===== config.mk =====
export PLATFORM = ihp-sg13g2
export DESIGN_NAME = maxpool_stream
export DESIGN_NICKNAME = d
export VERILOG_FILES = /design/src/rtl/maxpool_stream_pkg.sv /design/src/rtl/maxpool_stream_frame_counter.sv /design/src/rtl/maxpool_stream.sv
export SDC_FILE = /design/constraint.sdc
export NUM_CORES = 1
export LEC_CHECK = 0
export ABC_AREA = 1
export BUFFER_PORTS_ARGS = -buffer_cell sg13g2_buf_2
export CAP_MARGIN = 0
export CORE_MARGIN = 24
export CORE_UTILIZATION = 56
export CTS_CLUSTER_SIZE = 7
export DETAILED_ROUTE_END_ITERATION = 10
export PLACE_DENSITY = 0.88
export SYNTH_ARGS = -nofsm -noshare
export SYNTH_HDL_FRONTEND = slang
export SYNTH_SLANG_ARGS = --single-unit

===== constraint.sdc =====
create_clock -name clk -period 1.5 [get_ports clk]
set_input_delay 0.15 -clock clk [delete_from_list [all_inputs] [get_ports clk]]
set_output_delay 0.15 -clock clk [all_outputs]
set_load 0.005 [all_outputs]

===== src/rtl/maxpool_stream_pkg.sv =====
// Shared definitions for the max-pool stage, also usable by the conv block:
// default geometry, the signed sample type, the signed maximum helper, the
// output-state encoding and the number of pooled outputs per frame.
package maxpool_stream_pkg;

  localparam int DEF_WIDTH  = 8;
  localparam int DEF_LENY   = 5;
  localparam int DEF_POOL   = 2;
  localparam int DEF_LOGLEN = 3;

  // ceil(LENY/POOL): the final window may be partial and is still emitted.
  localparam int NUM_OUT = (DEF_LENY + DEF_POOL - 1) / DEF_POOL;

  typedef logic signed [DEF_WIDTH-1:0] sample_t;

  typedef enum logic {
    EMPTY = 1'b0,
    FULL  = 1'b1
  } out_state_e;

  function automatic sample_t signed_max(input sample_t a, input sample_t b);
    return (a > b) ? a : b;
  endfunction

endpackage


===== src/rtl/maxpool_stream_frame_counter.sv =====
// pool_frame_counter: position tracking for the max-pool stage.
// Holds the sample-in-frame count and the sample-in-window count.
// Ports:
//   clk, reset   - clock, async active-low reset
//   inc          - one sample accepted this cycle
//   win_first    - current sample opens a new window
//   complete_win - current sample closes a window (full stride or frame end)
//   frame_end    - current sample is the last of the frame
module pool_frame_counter #(
  parameter int LENY   = 5,
  parameter int POOL   = 2,
  parameter int LOGLEN = 3
) (
  input  logic clk,
  input  logic reset,
  input  logic inc,
  output logic win_first,
  output logic complete_win,
  output logic frame_end
);

  logic [LOGLEN-1:0] in_cnt_q, in_cnt_d;
  logic [LOGLEN-1:0] win_cnt_q, win_cnt_d;

  assign frame_end    = (in_cnt_q == LOGLEN'(LENY - 1));
  // A short trailing window closes on frame end rather than on stride.
  assign complete_win = (win_cnt_q == LOGLEN'(POOL - 1)) || frame_end;
  assign win_first    = (win_cnt_q == '0);

  always_comb begin
    in_cnt_d  = in_cnt_q;
    win_cnt_d = win_cnt_q;
    if (inc) begin
      win_cnt_d = complete_win ? '0 : win_cnt_q + 1'b1;
      in_cnt_d  = frame_end    ? '0 : in_cnt_q + 1'b1;
    end
  end

  always_ff @(posedge clk or negedge reset) begin
    if (!reset) begin
      in_cnt_q  <= '0;
      win_cnt_q <= '0;
    end else begin
      in_cnt_q  <= in_cnt_d;
      win_cnt_q <= win_cnt_d;
    end
  end

endmodule


===== src/rtl/maxpool_stream.sv =====
// maxpool_stream: streaming 1-D max-pool, one signed max per POOL-sample
// window, partial final window flushed and tagged last.
// Ports:
//   clk, reset                          - clock, async active-low reset
//   s_data_in_y/s_valid_y/s_ready_y     - input sample stream
//   m_data_out_z/m_valid_z/m_ready_z    - pooled output stream
//   m_last_z                            - final pooled output of a frame
//
// state | meaning
// EMPTY | output register free, input accepted freely
// FULL  | output register holds a result awaiting pop
module maxpool_stream
  import maxpool_stream_pkg::*;
#(
  parameter int LENY   = DEF_LENY,
  parameter int POOL   = DEF_POOL,
  parameter int LOGLEN = DEF_LOGLEN
) (
  input  logic    clk,
  input  logic    reset,
  input  sample_t s_data_in_y,
  input  logic    s_valid_y,
  output logic    s_ready_y,
  output sample_t m_data_out_z,
  output logic    m_valid_z,
  input  logic    m_ready_z,
  output logic    m_last_z
);

  out_state_e state_q, state_d;
  sample_t    max_q, max_d;
  sample_t    out_data_q, out_data_d;
  logic       out_last_q, out_last_d;
  sample_t    cand;
  logic       acc, pop, complete;
  logic       win_first, complete_win, frame_end;

  pool_frame_counter #(
    .LENY   (LENY),
    .POOL   (POOL),
    .LOGLEN (LOGLEN)
  ) u_cnt (
    .clk          (clk),
    .reset        (reset),
    .inc          (acc),
    .win_first    (win_first),
    .complete_win (complete_win),
    .frame_end    (frame_end)
  );

  // Ready looks through a full register when downstream pops this cycle,
  // giving one sample per cycle sustained.
  assign s_ready_y = reset && ((state_q == EMPTY) || m_ready_z);
  assign acc       = s_valid_y && s_ready_y;
  assign pop       = (state_q == FULL) && m_ready_z;
  assign complete  = acc && complete_win;
  assign cand      = win_first ? s_data_in_y : signed_max(max_q, s_data_in_y);

  always_comb begin
    state_d    = state_q;
    max_d      = max_q;
    out_data_d = out_data_q;
    out_last_d = out_last_q;
    case (state_q)
      EMPTY: if (complete) state_d = FULL;
      FULL:  if (pop && !complete) state_d = EMPTY;
    endcase
    if (acc && !complete) max_d = cand;
    if (complete) begin
      out_data_d = cand;
      out_last_d = frame_end;
    end
  end

  always_ff @(posedge clk or negedge reset) begin
    if (!reset) begin
      state_q    <= EMPTY;
      max_q      <= '0;
      out_data_q <= '0;
      out_last_q <= 1'b0;
    end else begin
      state_q    <= state_d;
      max_q      <= max_d;
      out_data_q <= out_data_d;
      out_last_q <= out_last_d;
    end
  end

  assign m_valid_z    = (state_q == FULL);
  assign m_data_out_z = out_data_q;
  assign m_last_z     = out_last_q;

endmodule


==> summary.txt, run 1 <==
Worst setup path
  • Slowest stage cell on the critical path: dfrbpq_1
  • CP bufs+invs: 1
  • CP max FO: 8
  • Reg2reg setup slack: 200 ps
  • Critical path startpoint category: flop
  • Crit-path leading delay family: simple AND/OR/NAND/NOR gates
  • Crit-path cells: inv_4 -> nor2_2 -> nor2_2 -> nor2b_2 -> nand2_2 -> nand2_2 -> nand2_2 -> nand2_2 -> nand2_2 -> nand2_2 -> nand2_2 -> nand2_2 -> nand3_1 -> nand2_1
  • Most numerous cell on the critical path: nand2_2
  • Critical Path RT: 1580 ps
  • Crit path largest cell delay: 220 ps
  • Crit Path Class: reg -> reg
  • Crit. End Element: flop
  • Critical Path AT: 1380 ps

Die
  • Site row count: 16
  • # Taps: 0
  • Starting Density: 61.9%
  • Total die area: 13100 sq um
  • Die Span X: 115 microns
  • Core area: 4010 sq um
  • Top-level port count: 23
  • Die height: 115 microns

Yosys
  • Complex-gate fraction of the synthesized area: 5.27%
  • Simple-gate portion of the synthesized area: 37.7%
  • Avg Cell Area, Syn: 14.1 sq um
  • Register bit total from synthesis: 24
  • YS warnings: 1
  • Largest family of logic cells by synthesized area: simple AND/OR/NAND/NOR gates
  • Synthesized Nets: 188
  • Synthesized cell area: 2480 sq um
  • Seq/Total Area, Yosys: 47.4%
  • Post-synthesis mux area share: 0.732%
  • Post-synthesis xor/xnor area fraction: 0.585%
  • Cells after Synth: 176
  • Cell variety after synth: 22

Route
  • DR WL Metal4: 207 microns
  • Vias: 1198
  • DRT iter0 DRCs: 118
  • Antenna Nets Post-Route: 0
  • Routed WL: 4.62 mm
  • DRC Markers: 0
  • Vias/cell: 5.76
  • Routed WL per cell: 22.2 microns
  • TritonRoute pass-1 iters: 4
  • Metal2 Routed Length: 2.38 mm
  • Metal3 WL post-DR: 2.04 mm
  • Highest metal used: Metal4

Clock network
  • CTS H-tree depth: 2
  • Clock sink count: 24
  • Postcts setup bufs: 0
  • CTS max path bufs: 2
  • CTS Root Cell: buf_2
  • CTS resizes: 0
  • CTS Hold Buffers Added: 0
  • Number of CTS-inserted buffers: 5
  • Clk slew on worst S/H paths: 70 ps
  • Clock insertion delay at the later pin of the skew report: 200 ps
  • CTS tree: done

Global routing
  • Total GRT Usage: 5.10%
  • First-pass GRT wire length: 7.34 mm
  • Vias in the first global route: 1243
  • Largest net degree at the start of global routing: 9
  • Antenna violations before repair: 0
  • Grt total ovfl: 0

Timing
  • Period utilization: 86.6%
  • RSZ-0062 raised after global routing: no
  • Hold slack: 164 ps
  • Worst-Margin Slew: 347 ps
  • Setup violations, final: 0
  • Skew final: 9.71 ps
  • Fin. Hold Viols: 0
  • Fmax: 0.770 GHz
  • Setup TNS: 0 ps
  • Max-fanout violation count: 0
  • Rel. slew slack: 86.2%
  • Post-layout min period: 1300 ps
  • Max-slew violation count: 0

Finish
  • Filler cell count: 187
  • Area Growth Syn to Fin: 11.0%
  • Final net count: 222
  • Most common cell after layout, fill and taps aside: nand2_1
  • Final core utilization: 68.7%
  • Most frequent cells in the layout: 38 x nand2_1, 27 x buf_2, 24 x dfrbpq_1
  • Antenna cells: 0
  • Share of cells above drive strength 1: 27.4%
  • Final instance area: 2750 sq um

Power and ir drop
  • VDD IR max: 7.66 mV
  • Leakage: 95.7 nW
  • PwrDens: 863 nW/um^2

Status
  • Status: finished, final reports clean

Placement
  • Placed instance area: 2710 sq um
  • Detailed placement HPWL: 3.76 mm
  • GP Congestion: 0.487
  • Buffers on Ports: 22

Job
  • Max-cap violations: 0

Hold path
  • Hold WC Path Type: in -> async
-- path summary, 6_finish.rpt --
| path | from | endpoint | cells past startpoint |
|---|---|---|---|
| max | max_q[3]$_DFFE_PN0P_ | m_data_out_z[6]$_DFFE_PN0P_ | 14 |
| min | reset | max_q[7]$_DFFE_PN0P_ | 1 |
| max reg2reg | max_q[3]$_DFFE_PN0P_ | m_data_out_z[6]$_DFFE_PN0P_ | 14 |
| min reg2reg | m_data_out_z[0]$_DFFE_PN0P_ | m_data_out_z[0]$_DFFE_PN0P_ | 2 |
| min in group clk | m_ready_z | m_valid_z$_DFF_PN0_ | 3 |
| max in group asynchronous | reset | m_data_out_z[1]$_DFFE_PN0P_ | 2 |
-- flip-flops by register name, summed over array words and instances, names as in the netlist --
signal,flops
m_valid_z,1
u_cnt.in_cnt_q,3
m_last_z,1
max_q,8
m_data_out_z,8
u_cnt.win_cnt_q,3
-- power breakdown --
part	total, W	switching (W)	internal [W]
sequential	0.00140	0.000140	0.00126
clock	0.000194	0.000127	0.0000668
combinational	0.000786	0.000460	0.000326
total	0.00238	0.000727	0.00165
-- through the flow --
step	power (W)	std cells	setup WS (ps)
floorplan	0.00194	176	437
CTS	0.00238	208	193
detailed placement	0.00219	203	239
finish	0.00238	208	201
global placement	0.00213	203	320
global route	0.00252	208	66.6
-- final cells by class --
class	count	area [sq um]	area share, %
sequential	24	1180	42.7
inverter	27	181	6.59
clock buffer	5	45.4	1.65
timing repair buffer	29	250	9.10
multi-input combinational	123	1100	39.9
-- layer usage --
layer / vias up / GRT usage, %
Metal1: 638 / -
Metal2: 516 / 12.9
Metal3: 44 / 7.88
Metal4: 0 / 0.258
Metal5: - / 0
-- logic make-up after synthesis --
group / count (synthesis)
multiplexers: 1
buffers and inverters: 29
AND/OR/NAND/NOR: 108
flip-flops: 24
XOR/XNOR: 1
AO/OA/AOI/OAI: 13
-- Yosys cell counts --
cell / number / share of area [%]
buf_4: 1 / 0.59
nand3_1: 23 / 8.4
nand2b_1: 2 / 0.73
dfrbpq_1: 24 / 47
inv_4: 6 / 2.6
inv_2: 1 / 0.29
buf_2: 1 / 0.37
a22oi_1: 1 / 0.44
nand2_2: 16 / 7.0
xor2_1: 1 / 0.59
a21o_1: 3 / 1.5
inv_1: 20 / 4.4
nor2_2: 5 / 2.2
nand4_1: 1 / 0.44
nor2_1: 12 / 3.5
nor2b_2: 2 / 1.0
nand2_1: 38 / 11
mux2_1: 1 / 0.73
o21ai_1: 3 / 1.1
nor3_1: 6 / 2.2
nor2b_1: 3 / 1.1
a21oi_1: 6 / 2.2
No activity file was read; power rests on OpenSTA's default activity.
==> run 2: changes to the inputs <==
- CORE_MARGIN: 24 -> not set
==> run 2 against run 1 <==
Net effect:
- critical path type unchanged
- non-clock buffer count did not move
- global-route usage rose by 1.2 points
- die area fell by 21%
==> summary.txt, run 2 (synthesis results as in run 1) <==
Finish
  • Most common cell after layout, fill and taps aside: nand2_1
  • Filler cell count: 240 (+28%)
  • Final net count: 222 (unchanged)
  • Most frequent cells in the layout: 38 x nand2_1, 27 x buf_2, 24 x dfrbpq_1
  • Register area: 1180 sq um (unchanged)
  • Antenna cells: 0 (unchanged)
  • Area Growth Syn to Fin: 11.0% (unchanged)
  • Share of cells above drive strength 1: 27.4% (unchanged)
  • Final core utilization: 64.7% (-4.0 points)
  • Footprint of the multi-input gates: 1100 sq um (unchanged)

Worst setup path
  • R2R Path End: m_data_out_z[4]$_DFFE_PN0P_
  • Crit. End Element: flop
  • Crit Path Class: reg -> reg
  • Critical path startpoint category: flop
  • Cells on worst reg2reg path: 14 (unchanged)
  • Critical Path RT: 1580 ps (about the same)
  • Critical Path AT: 1360 ps (-20 ps)
  • FF-to-FF Start: max_q[4]$_DFFE_PN0P_
  • CP max FO: 8 (unchanged)
  • Reg2reg setup slack: 220 ps (+20 ps)

Clock network
  • Number of CTS-inserted buffers: 5 (unchanged)
  • CTS H-tree depth: 2 (unchanged)
  • Postcts setup bufs: 0 (unchanged)
  • CTS Hold Buffers Added: 0 (unchanged)
  • Clock insertion delay at the later pin of the skew report: 210 ps (about the same)
  • CTS Root Cell: buf_2
  • Clock sink count: 24 (unchanged)
  • Clk slew on worst S/H paths: 70 ps (about the same)
  • CTS max path bufs: 2 (unchanged)
  • CTS tree: done
  • CTS resizes: 0 (unchanged)

Timing
  • Max-slew violation count: 0 (unchanged)
  • Setup TNS: 0 ps (unchanged)
  • Fmax: 0.780 GHz (+1.3%)
  • Max-fanout violation count: 0 (unchanged)
  • Rel. slew slack: 86.5% (+0.34 points)
  • Setup violations, final: 0 (unchanged)
  • Fin. Hold Viols: 0 (unchanged)
  • Post-layout min period: 1280 ps (-16.2 ps)
  • RSZ-0062 raised after global routing: no
  • Period utilization: 85.5% (-1.1 points)
  • Worst-Margin Slew: 338 ps (-8.44 ps)
  • Skew final: 16.6 ps (+6.85 ps)

Global routing
  • Largest net degree at the start of global routing: 9 (unchanged)
  • First-pass GRT wire length: 7.29 mm (-0.79%)
  • Antenna violations before repair: 0 (unchanged)
  • Grt total ovfl: 0 (unchanged)
  • Vias in the first global route: 1201 (-3.4%)
  • Total GRT Usage: 6.27% (+1.2 points)

Die
  • Die Span X: 102 microns (-11%)
  • # Taps: 0 (unchanged)
  • Top-level port count: 23 (unchanged)
  • Core area: 4260 sq um (+6.2%)
  • Total die area: 10300 sq um (-21%)
  • Site row count: 17 (+1)
  • Starting Density: 58.3% (-3.6 points)
  • Die height: 102 microns (-11%)

Placement
  • GP Congestion: 0.496 (+1.8%)
  • Detailed placement HPWL: 3.53 mm (-6.1%)
  • Buffers on Ports: 22 (unchanged)

Power and ir drop
  • PwrDens: 859 nW/um^2 (-0.46%)
  • Sw frac: 30.3% (-0.27 points)
  • VDD IR max: 13.9 mV (+82%)
  • Leakage: 103 nW (+7.9%)
  • Clock share of power: 8.4% (+0.3 points)
  • Power Internal: 0.00165 W (about the same)
  • Reg power frac: 58.8% (about the same)
  • Psw: 0.000717 W (-1.3%)
  • Comb power frac: 32.8% (-0.3 points)

Route
  • TritonRoute pass-1 iters: 4 (unchanged)
  • Antenna Nets Post-Route: 0 (unchanged)
  • Routed WL: 4.34 mm (-6.1%)
  • Metal3 WL post-DR: 1.76 mm (-14%)
  • Routed WL per cell: 20.9 microns (-6.1%)
  • DRT iter0 DRCs: 74 (-37%)
  • DR WL Metal4: 185 microns (-11%)
  • Vias/cell: 5.85 (+1.5%)
  • Vias: 1216 (+1.5%)
  • DRC Markers: 0 (unchanged)
  • Metal2 Routed Length: 2.39 mm (+0.72%)

Status
  • Status: finished, final reports clean

Job
  • Max-cap violations: 0 (unchanged)

Hold path
  • Hold WC Path Type: in -> async
==> run 2: cell counts in the layout (fill, tap and decap cells not counted) <==
No cell type changed its count.
==> run 2: cell type report <==
cell class | count | share of cell area, %
flip-flops and latches | 24 | 42.7
multi-input cells | 123 | 39.9
repair buffers | 29 | 9.10
inverters | 27 | 6.59
clock buffers | 5 | 1.65
==> run 2: power by group through the flow <==
stage	clock, W	combinational (W)	sequential [W]
finish	0.000199	0.000775	0.00139
global route	0.000230	0.000876	0.00141
CTS	0.000206	0.000782	0.00139
detailed placement	0	0.000776	0.00141
global placement	0	0.000738	0.00140
floorplan	0	0.000555	0.00138
==> run 2: how the worst max path moves through the flow <==
stage | from | end | slack [ps] | depth (start not counted)
final | max_q[4]$_DFFE_PN0P_ | m_data_out_z[4]$_DFFE_PN0P_ | 220 | 14
after global routing | max_q[2]$_DFFE_PN0P_ | m_data_out_z[5]$_DFFE_PN0P_ | 90 | 14
after floorplan | max_q[3]$_DFFE_PN0P_ | m_data_out_z[0]$_DFFE_PN0P_ | 440 | 14
after CTS | max_q[2]$_DFFE_PN0P_ | m_data_out_z[4]$_DFFE_PN0P_ | 200 | 14
after global placement | max_q[1]$_DFFE_PN0P_ | m_data_out_z[3]$_DFFE_PN0P_ | 300 | 13
after detailed placement | max_q[2]$_DFFE_PN0P_ | m_data_out_z[4]$_DFFE_PN0P_ | 240 | 14
==> run 2: metrics by stage <==
step           cell area, sq um  setup WS, ps  hold WS [ps]  cells  total power, W
6_report                   2750           217           128    208         0.00236
5_1_grt                    2750          88.6           110    208         0.00252
4_1_cts                    2750           202           125    208         0.00238
3_5_place_dp               2710           238           283    203         0.00218
3_3_place_gp               2710           303           284    203         0.00214
2_1_floorplan              2480           437           247    176         0.00194
==> run 2: layer usage <==
metal	global-route usage, %	part of all wire (%)	vias to the layer above
Metal1	-	-	640
Metal2	17.2	55	529
Metal3	8.88	41	47
Metal4	0.141	4.3	0
Metal5	0	0	-
==> run 2: critical path, cell delays in order, from the launching register on <==
cell and delay, ps:
dfrbpq_1 230, inv_4 40, nand2_1 40, nand3_1 90, nor2b_2 80, nand2_2 50
nand2_2 30, nand2_2 40, nand2_2 30, nand2_2 40, nand2_2 80, nand2_2 170
nand2_2 70, nand3_1 110, nand2_1 60
==> run 3: changes to the inputs <==
- CORE_UTILIZATION: 56 -> 58
- CTS_BUF_LIST: not set -> sg13g2_buf_8
- PLACE_DENSITY: 0.88 -> 0.91
==> run 3 against run 2 <==
Net effect:
- global-route usage increased by 0.68 points
- sequential cell count is the same
- register-to-register slack improved by 20 ps
- highest routed layer unchanged
- critical path depth stayed put
- critical endpoint is now m_data_out_z[6]$_DFFE_PN0P_
- final cell count stayed put
- wire length grew 3.9%
- via count rose by 1.3%
- cell area grew 2.6%
- first-iteration DRC count grew 28%
==> summary.txt, run 3 (synthesis results as in run 1) <==
Power and ir drop
  • PwrDens: 915 nW/um^2 (+6.5%)
  • Sw frac: 29.0% (-1.4 points)
  • Psw: 0.000749 W (+4.5%)
  • Leakage: 85.2 nW (-17%)
  • Comb power frac: 30.3% (-2.5 points)
  • Reg power frac: 54.2% (-4.6 points)
  • Power Internal: 0.00184 W (+11%)
  • VDD IR max: 7.69 mV (-45%)
  • Clock share of power: 15.5% (+7.1 points)

Die
  • Site row count: 16 (-1)
  • Die Span X: 100 microns (-1.1%)
  • Total die area: 10100 sq um (-2.3%)
  • Starting Density: 63.3% (+5.0 points)
  • Die height: 100 microns (-1.1%)
  • Core area: 3920 sq um (-7.9%)
  • # Taps: 0 (unchanged)
  • Top-level port count: 23 (unchanged)

Timing
  • Fin. Hold Viols: 0 (unchanged)
  • Setup violations, final: 0 (unchanged)
  • Rel. slew slack: 85.9% (-0.59 points)
  • Fmax: 0.790 GHz (+1.4%)
  • Skew final: 1.61 ps (-15.0 ps)
  • Fin worst setup slack: 235 ps (+17.2 ps)
  • Max-slew violation count: 0 (unchanged)
  • Setup TNS: 0 ps (unchanged)
  • Post-layout min period: 1270 ps (-17.2 ps)
  • Period utilization: 84.4% (-1.1 points)
  • Worst-Margin Slew: 353 ps (+14.8 ps)
  • Max-fanout violation count: 0 (unchanged)
  • Hold slack: 213 ps (+85.3 ps)
  • RSZ-0062 raised after global routing: no

Global routing
  • Metal3 GRT Util: 9.16% (+0.28 points)
  • Grt total ovfl: 0 (unchanged)
  • First-pass GRT wire length: 7.53 mm (+3.4%)
  • Antenna violations before repair: 0 (unchanged)
  • Vias in the first global route: 1250 (+4.1%)
  • GR peak layer: Metal2
  • Total GRT Usage: 6.94% (+0.68 points)
  • GRT Metal2 Usage: 19.5% (+2.3 points)
  • Largest net degree at the start of global routing: 9 (unchanged)
  • Metal4 usage: 0.498% (+0.36 points)

Route
  • Routed WL: 4.51 mm (+3.9%)
  • Routed WL per cell: 21.7 microns (+3.9%)
  • Vias/cell: 5.92 (+1.3%)
  • Vias: 1232 (+1.3%)
  • DRC Markers: 0 (unchanged)
  • Metal3 WL post-DR: 1.73 mm (-2.0%)
  • TritonRoute pass-1 iters: 5 (+1)
  • DRT iter0 DRCs: 95 (+28%)
  • Antenna Nets Post-Route: 0 (unchanged)
  • Metal2 Routed Length: 2.57 mm (+7.2%)
  • DR WL Metal4: 215 microns (+16%)

Clock network
  • CTS max path bufs: 2 (unchanged)
  • Clock insertion delay at the later pin of the skew report: 140 ps (-70 ps)
  • CTS resizes: 0 (unchanged)
  • Postcts setup bufs: 0 (unchanged)
  • CTS Root Cell: buf_8
  • CTS tree: done
  • CTS Hold Buffers Added: 0 (unchanged)
  • Clock sink count: 24 (unchanged)
  • CTS H-tree depth: 2 (unchanged)
  • Number of CTS-inserted buffers: 5 (unchanged)
  • Clk slew on worst S/H paths: 30 ps (-40 ps)

Finish
  • Most common cell after layout, fill and taps aside: nand2_1
  • Final net count: 222 (unchanged)
  • Antenna cells: 0 (unchanged)
  • Share of cells above drive strength 1: 27.4% (unchanged)
  • Filler cell count: 194 (-19%)
  • Area Growth Syn to Fin: 13.9%
  • Most frequent cells in the layout: 38 x nand2_1, 24 x dfrbpq_1, 23 x nand3_1

Placement
  • GP Congestion: 0.479 (-3.5%)
  • Buffers on Ports: 22 (unchanged)
  • Detailed placement HPWL: 3.56 mm (+0.93%)
  • Dpl ws: 263 ps (+24.7 ps)

Job
  • Max-cap violations: 0 (unchanged)

Status
  • Status: finished, final reports clean

Worst setup path
  • Crit. End Element: flop
  • Critical Path RT: 1520 ps (-60 ps)
  • Critical Path AT: 1290 ps (-70 ps)
  • Critical path startpoint category: flop
  • CP max FO: 8 (unchanged)
  • Crit Path Class: reg -> reg

Hold path
  • Hold WC Path Type: in -> async
[run 3: per-layer routing]
layer	up-vias	part of all wire, %
Metal2	544	57
Metal4	0	4.8
Metal5	-	0
Metal3	43	38
Metal1	645	-
[run 3: worst max-delay path: stages (launching register included)]
cell      delay (ps)
dfrbpq_1         210
inv_4             40
nand2_1           50
nand3_1          100
nor2b_2           80
nand2_2           50
nand2_2           40
nand2_2           50
nand2_2           30
nand2_2           40
nand2_2           70
nand2_2          170
nand2_2           70
nand3_1          110
nand2_1           50
[run 3: layout make-up]
type | instances | area [sq um] | share of cell area [%]
clock buffer | 5 | 118 | 4.17
inverter | 27 | 181 | 6.42
multi-input combinational | 123 | 1100 | 38.9
sequential | 24 | 1180 | 41.6
timing repair buffer | 29 | 250 | 8.86
[run 3: path summary, 6_finish.rpt]
check	startpoint	to	slack [ps]	depth (start not counted)
min in group clk	m_ready_z	m_valid_z$_DFF_PN0_	230	3
hold / removal	reset	u_cnt.win_cnt_q[0]$_DFFE_PN0P_	210	1
hold reg to reg	m_data_out_z[5]$_DFFE_PN0P_	m_data_out_z[5]$_DFFE_PN0P_	290	2
setup / recovery	max_q[2]$_DFFE_PN0P_	m_data_out_z[6]$_DFFE_PN0P_	230	14
max in group asynchronous	reset	m_data_out_z[5]$_DFFE_PN0P_	750	3
setup reg to reg	max_q[2]$_DFFE_PN0P_	m_data_out_z[6]$_DFFE_PN0P_	230	14
[run 3: through the flow]
stage	instance area [sq um]	total power [W]	utilization, %	cells
3_5_place_dp	2710	0.00218	69.1	203
6_report	2830	0.00259	72.1	208
3_3_place_gp	2710	0.00213	69.1	203
2_1_floorplan	2480	0.00194	-	176
5_1_grt	2830	0.00275	72.1	208
4_1_cts	2830	0.00260	72.1	208
[run 3: power by group through the flow]
stage | combinational, W | sequential (W) | clock, W
after CTS | 0.000785 | 0.00140 | 0.000410
after global placement | 0.000735 | 0.00140 | 0
after detailed placement | 0.000773 | 0.00141 | 0
after floorplan | 0.000555 | 0.00138 | 0
after global routing | 0.000883 | 0.00143 | 0.000439
final | 0.000783 | 0.00140 | 0.000402
